$ cat src/rtl/operand_seq_pkg.sv
// Shared types and constants for the operand sequencer slice.
package operand_seq_pkg;

   localparam int unsigned OPCODE_W = 2;

   typedef enum logic [1:0] {
      WAIT_A  = 2'd0,
      WAIT_B  = 2'd1,
      WAIT_OP = 2'd2,
      SHOW    = 2'd3
   } state_t;

endpackage

$ cat src/rtl/load_reg.sv
// Width-parameterized register with synchronous reset and load enable.
module load_reg #(
   parameter int unsigned W = 8
) (
   input  logic         clk,
   input  logic         reset,
   input  logic         load,
   input  logic [W-1:0] d,
   output logic [W-1:0] q
);

   always_ff @(posedge clk) begin
      if (reset)
         q <= '0;
      else if (load)
         q <= d;
   end

endmodule

$ cat src/rtl/operand_sequencer.sv
// Steps through operand A, operand B and opcode entry, then shows the result;
// supports undo and aborts back to WAIT_A after too long idle mid-sequence.
module operand_sequencer
   import operand_seq_pkg::*;
#(
   parameter int unsigned N       = 16,
   parameter int unsigned TIMEOUT = 100_000_000
) (
   input  logic            clk,
   input  logic            reset,
   input  logic            enter,
   input  logic            undo,
   input  logic [N-1:0]    data_in,
   output logic [N-1:0]    op_a,
   output logic [N-1:0]    op_b,
   output logic [1:0]      opcode,
   output logic            load_a,
   output logic            load_b,
   output logic            load_op,
   output logic [1:0]      state_id,
   output logic            result_valid,
   output logic [7:0]      ops_done
);

   localparam int unsigned CW = $clog2(TIMEOUT);
   // Abort fires on the idle edge that would bring the count to TIMEOUT-1.
   localparam logic [CW-1:0] IDLE_LIMIT = CW'(TIMEOUT - 2);

   state_t          state, state_nx;
   logic [CW-1:0]   idle_cnt, idle_nx;
   logic            go, back, waiting;

   assign go      = enter & ~undo;
   assign back    = undo & ~enter;
   assign waiting = (state == WAIT_B) || (state == WAIT_OP);

   always_comb begin
      state_nx = state;
      load_a   = 1'b0;
      load_b   = 1'b0;
      load_op  = 1'b0;
      idle_nx  = '0;
      if (!reset) begin
         if (go) begin
            case (state)
               WAIT_A:  begin state_nx = WAIT_B;  load_a  = 1'b1; end
               WAIT_B:  begin state_nx = WAIT_OP; load_b  = 1'b1; end
               WAIT_OP: begin state_nx = SHOW;    load_op = 1'b1; end
               default: state_nx = WAIT_A;
            endcase
         end else if (back) begin
            case (state)
               WAIT_B:  state_nx = WAIT_A;
               WAIT_OP: state_nx = WAIT_B;
               SHOW:    state_nx = WAIT_OP;
               default: state_nx = state;
            endcase
         end else if (!enter && waiting) begin
            if (idle_cnt == IDLE_LIMIT)
               state_nx = WAIT_A;
            else
               idle_nx = idle_cnt + 1'b1;
         end
      end
   end

   always_ff @(posedge clk) begin
      if (reset) begin
         state    <= WAIT_A;
         idle_cnt <= '0;
         ops_done <= '0;
      end else begin
         state    <= state_nx;
         idle_cnt <= idle_nx;
         if (load_op)
            ops_done <= ops_done + 8'd1;
      end
   end

   load_reg #(.W(N)) u_reg_a (
      .clk   (clk),
      .reset (reset),
      .load  (load_a),
      .d     (data_in),
      .q     (op_a)
   );

   load_reg #(.W(N)) u_reg_b (
      .clk   (clk),
      .reset (reset),
      .load  (load_b),
      .d     (data_in),
      .q     (op_b)
   );

   load_reg #(.W(OPCODE_W)) u_reg_op (
      .clk   (clk),
      .reset (reset),
      .load  (load_op),
      .d     (data_in[OPCODE_W-1:0]),
      .q     (opcode)
   );

   assign state_id     = state;
   assign result_valid = (state == SHOW) && !reset;

endmodule

$ cat config.mk
export PLATFORM = ihp-sg13g2
export DESIGN_NAME = operand_sequencer
export DESIGN_NICKNAME = d
export VERILOG_FILES = /design/src/rtl/operand_seq_pkg.sv /design/src/rtl/load_reg.sv /design/src/rtl/operand_sequencer.sv
export SDC_FILE = /design/constraint.sdc
export NUM_CORES = 1
export LEC_CHECK = 0
export BUFFER_PORTS_ARGS = -buffer_cell sg13g2_buf_2
export CORE_MARGIN = 17
export CORE_UTILIZATION = 50
export CTS_CLUSTER_DIAMETER = 30
export CTS_CLUSTER_SIZE = 5
export DETAILED_ROUTE_END_ITERATION = 7
export GPL_ROUTABILITY_DRIVEN = 0
export GPL_TIMING_DRIVEN = 1
export PLACE_DENSITY = 0.74
export SLEW_MARGIN = 40
export SYNTH_ARGS = -nofsm -noshare
export SYNTH_HDL_FRONTEND = slang
export SYNTH_SLANG_ARGS = --single-unit
$ cat constraint.sdc
create_clock -name clk -period 4.2 [get_ports clk]
set_input_delay 0.42 -clock clk [delete_from_list [all_inputs] [get_ports clk]]
set_output_delay 0.42 -clock clk [all_outputs]
set_load 0.01 [all_outputs]
== After elaboration in Yosys (flattened, before gate mapping) ==
Cells that the tools add are included.
Word-level totals
  bits of input ports: 20
  word-level logic and storage cells: 43
  bits in registers: 71
  output and inout port bits: 48
Operators by class
  eq/ne operators: 5
  add/sub/neg operators: 2
  multiplexer cells: 15
  bitwise operators: 5
  reduce and logical (&&, ||, !) cells: 10
Operators by type and width (number)
  27-bit by 1-bit adder with 27-bit output, second input constant: 1
  27-bit equality test, second input constant: 1
  2-bit case mux with 3 select lines: 2
  1-bit 2-to-1 mux: 9
  8-bit by 1-bit adder with 8-bit output, second input constant: 1
  2-bit 2-to-1 mux: 4
  3-bit nonzero test: 2
  5-bit by 2-bit != test with 1-bit output, second input constant: 1
  5-bit OR reduction: 1
  2-bit equality test, second input constant: 2
  1-bit inverter: 3
  3-bit AND reduction: 1
  1-bit AND: 2
  2-bit by 1-bit equality test with 1-bit output, second input constant: 1
  1-bit logical AND: 2
  1-bit logical NOT: 2
  2-bit logical NOT: 1
  1-bit logical OR: 1

== Logic depth before layout (Yosys ltp) ==
  word-level depth: 6
  depth in mapped cells: 7
  gate-level depth less buffers: 5

== Hierarchy ==
Synthesis repeated with hierarchy kept, for this count alone.
Second synthesis, totals
  cells, all modules: 347
  area, all modules: 6408.4 um2
Modules (own cells, without submodules)
  operand_sequencer: area an instance 3607.0 um2, cells an instance 200, seq. area each 1812.6 um2, times used 1
  load_reg (u_reg_a ...): area an instance 1322.7 um2, cells an instance 69, seq. area each 783.8 um2, times used 2
  load_reg (u_reg_op): area an instance 156.0 um2, cells an instance 9, seq. area each 98.0 um2, times used 1

== Worst setup path before layout ==
Ideal clock, no wire load.
  kind: input-to-output
  start: input undo
  end: output load_a
  required time: 3.780 ns
  buffers on the path: 1
  data arrival time: 1.044 ns
  stages: 3
  setup slack: 2.736 ns
  cells stage by stage: nand2b_1 > nor4_1 > buf_1
Between the ends
  cells in the longest elaborated chain, start to end: 4
Ends and longest elaborated chain
  start, declared: line operand_sequencer.sv:12  | input logic undo,
  1-bit inverter: line operand_sequencer.sv:33  | assign go = enter & ~undo;
  1-bit AND: line operand_sequencer.sv:33
  1-bit 2-to-1 mux: line operand_sequencer.sv:44  | if (go) begin
  1-bit 2-to-1 mux: line operand_sequencer.sv:43  | if (!reset) begin
  end, declared: line operand_sequencer.sv:17  | output logic load_a,
No other way between the ends.

== Worst setup path after layout ==
  start: register state[1], in the netlist state_id[1]
  end: output load_op
Between the ends
  cells in the longest elaborated chain, start to end: 4
Ends and longest elaborated chain
  start, declared: line operand_sequencer.sv:29  | state_t state, state_nx;
  start signal, assigned: line operand_sequencer.sv:73  | state <= state_nx;
  2-bit equality test: line operand_sequencer.sv:45  | case (state)
  1-bit 2-to-1 mux: line operand_sequencer.sv:45
  1-bit 2-to-1 mux: line operand_sequencer.sv:44
  1-bit 2-to-1 mux: line operand_sequencer.sv:43
  end, declared: line operand_sequencer.sv:19  | output logic load_op,
No other way between the ends.

==> out/metrics.cfg <==
[setup_path]
reg2reg_slack_ps=2370
critPathTopFamily=simple AND/OR/NAND/NOR gates
cp_cell_sequence=inv_1 > nor4_1 > buf_1 > buf_2
regToRegStartpoint=idle_cnt[4]$_SDFF_PP0_
cp.required_ps=3780
crit_type=register to primary output
arrival_ps=1570
ff2ff_path_depth=7
cp_max_fo=7
critPathLaunch=state_id[1]$_SDFFE_PP0P_
cpPeakStageDelay_ps=510
end_kind=primary output
r2r-end=idle_cnt[11]$_SDFF_PP0_
start_kind=register
crit_buf_inv=3
cp_slowest_cell=nor4_1
endpoint=load_op
cp_num_cells=4

[power_and_ir_drop]
leakagePower_nw=280
p_switching_w=0.000220
power_w=0.00147
power_density_nw_per_um2=189
internal_power_w=0.00125
vdd_drop_max_v=0.00179
swShare_pct=15.0
clockPowerShare_pct=32.4
power_frac_comb_pct=3.8
p_seq_share_pct=63.8

[route]
drtIter0Drc=205
avgRoutedWirePerCell_um=20.8
vias=2766
via_per_inst=5.26
ant_nets=0
route.detailed.drc=0
drtPass1Iterations=4
totalWireLength_mm=10.9

[floorplan]
rows=28
taps=0
initial_utilization_pct=52.9
die-height_um=145
die_area_um2=21100
coreArea_um2=11700
die_x_um=145
io_pins=68

[yosys]
yosys_warnings=1
synth_cells=357
synth_cell_types=29
synthFlopType=dfrbpq_1
synthTopCellsByCount=dfrbpq_1, nand2_1, o21ai_1
avgSynthCellArea_um2=17.3
yosysTopAreaCellShare_pct=56.3
synth_top_area_cell=dfrbpq_1
synth_area_um2=6180
ys_ff_latch=71
synth_seq_area_share_pct=56.3
synth.most_common_cell=dfrbpq_1
synth_area_leaders=dfrbpq_1, o21ai_1, nand2_1, xor2_1, nand2b_1

[global_route]
grt-ovfl-total=0
grt_antenna_before_repair=0
grt_usage_pct=7.51
grt_max_degree=17
grt_pass1_wl_mm=17.9
grt_pass1_vias=2891

[timing]
fin_crit_sh_pct=47.4
fmax_mhz=503
drv_slew=0
setup_tns_ps=0
finClkSkew_ps=2.68
drv_fanout=1
period_needed_ps=1990
rsz0062_at_grt=false
max_slew_margin_pct=76.7
tightest_slew_ps=583
final-setup-viol-count=0
hold_violations=0

[worst_hold_path]
hp-class=primary input to register

[job]
maxCapViolCount=0

[clock_network]
htree_num_levels=4
cts_setup_buffers=0
cts_root_buf=buf_4
clk_pin_slew_worst_paths_ps=30
numCtsBuffers=17
postCtsHoldBufs=0
cts_tree=built
clock_sinks=71
cts_max_path_buffers=2
cts_resized=0
clk_latency_ps=330

[status]
status=finished, violations left
violations=fanout limit

[finish]
layout.nets=539
final_util_pct=66.3
syn_to_final_growth_pct=25.3
diodes=0
num-fill-cells=593
drive_above_1_share_pct=16.3
final_cells=526

[place]
dpl.hpwl_mm=8.47
numPlacedInstances=500
portBuffers=67

## worst min path at each step
| stage | start | slack [ps] | cells past startpoint | endpoint |
|---|---|---|---|---|
| final | data_in[12] | 260 | 3 | u_reg_a.q[12]$_SDFFE_PP0P_ |
| after global routing | data_in[9] | 230 | 3 | u_reg_a.q[9]$_SDFFE_PP0P_ |
| after CTS | data_in[7] | 240 | 3 | u_reg_a.q[7]$_SDFFE_PP0P_ |
| after detailed placement | u_reg_b.q[14]$_SDFFE_PP0P_ | 290 | 2 | u_reg_b.q[14]$_SDFFE_PP0P_ |
| after global placement | u_reg_a.q[13]$_SDFFE_PP0P_ | 290 | 2 | u_reg_a.q[13]$_SDFFE_PP0P_ |
| after floorplan | idle_cnt[26]$_SDFF_PP0_ | 300 | 2 | idle_cnt[26]$_SDFF_PP0_ |
## layer usage
metal	routed length (um)	global-route usage [%]
Metal2	6300	20.5
Metal4	190	0
Metal3	4430	10.7
Metal5	18	0
## cells by family (layout without fill, tap and decap cells)
| family | after synthesis | in the layout | synth area share [%] |
|---|---|---|---|
| XOR/XNOR | 31 | 31 | 7.28 |
| AND/OR/NAND/NOR | 184 | 184 | 26.1 |
| AO/OA/AOI/OAI | 47 | 47 | 7.11 |
| other | 1 | 71 | 0.117 |
| flip-flops | 71 | 71 | 56.3 |
| buffers and inverters | 23 | 122 | 3.08 |
## worst reg2reg max path: cells and delay by family, from the launching register on
| family | cells | stage delay [ps] |
|---|---|---|
| AOI/OAI and AO/OA | 1 | 200 |
| DFF | 1 | 230 |
| buffers and inverters | 2 | 380 |
| and+or+nand+nor | 4 | 910 |
## power by group through the flow
stage          Clock [W]  Combinational [W]  Sequential, W
2_1_floorplan          0          0.0000286       0.000946
3_3_place_gp           0          0.0000543       0.000944
3_5_place_dp           0          0.0000554       0.000944
4_1_cts         0.000489          0.0000557       0.000934
5_1_grt         0.000517          0.0000631       0.000935
6_report        0.000475          0.0000561       0.000935
## layout make-up
type	instances	area, um^2	share of cell area [%]
clock inverter	9	49.0	0.633
sequential	71	3480	44.9
clock buffer	17	392	5.06
inverter	6	32.7	0.422
multi-input combinational	262	2500	32.3
timing repair buffer	90	775	10.0
tie	71	515	6.65
## metrics by stage
step                cell area (um^2)  setup slack [ps]  hold WS, ps
detailed placement              7300              2270          290
CTS                             7740              2210          238
finish                          7740              2210          257
floorplan                       6690              2740          296
global placement                7300              2290          288
global route                    7740              2020          233
## layout by cell type, fill, tap and decap left out, types with 8 or more instances in the layout
cell type  count
tiehi         71
xor2_1        23
nand4_1       16
nand2b_1      36
nor2_1        37
buf_2         67
inv_1         15
buf_1         23
nand3_1       14
nand2_1       46
buf_8         16
o21ai_1       40
xnor2_1        8
dfrbpq_1      71
## flip-flops by register name (all words and copies together), names as in the netlist
name,cells
u_reg_op.q,2
idle_cnt,27
ops_done,8
u_reg_a.q,16
u_reg_b.q,16
state_id,2
Note: power is estimated with default switching activity, not from simulation.
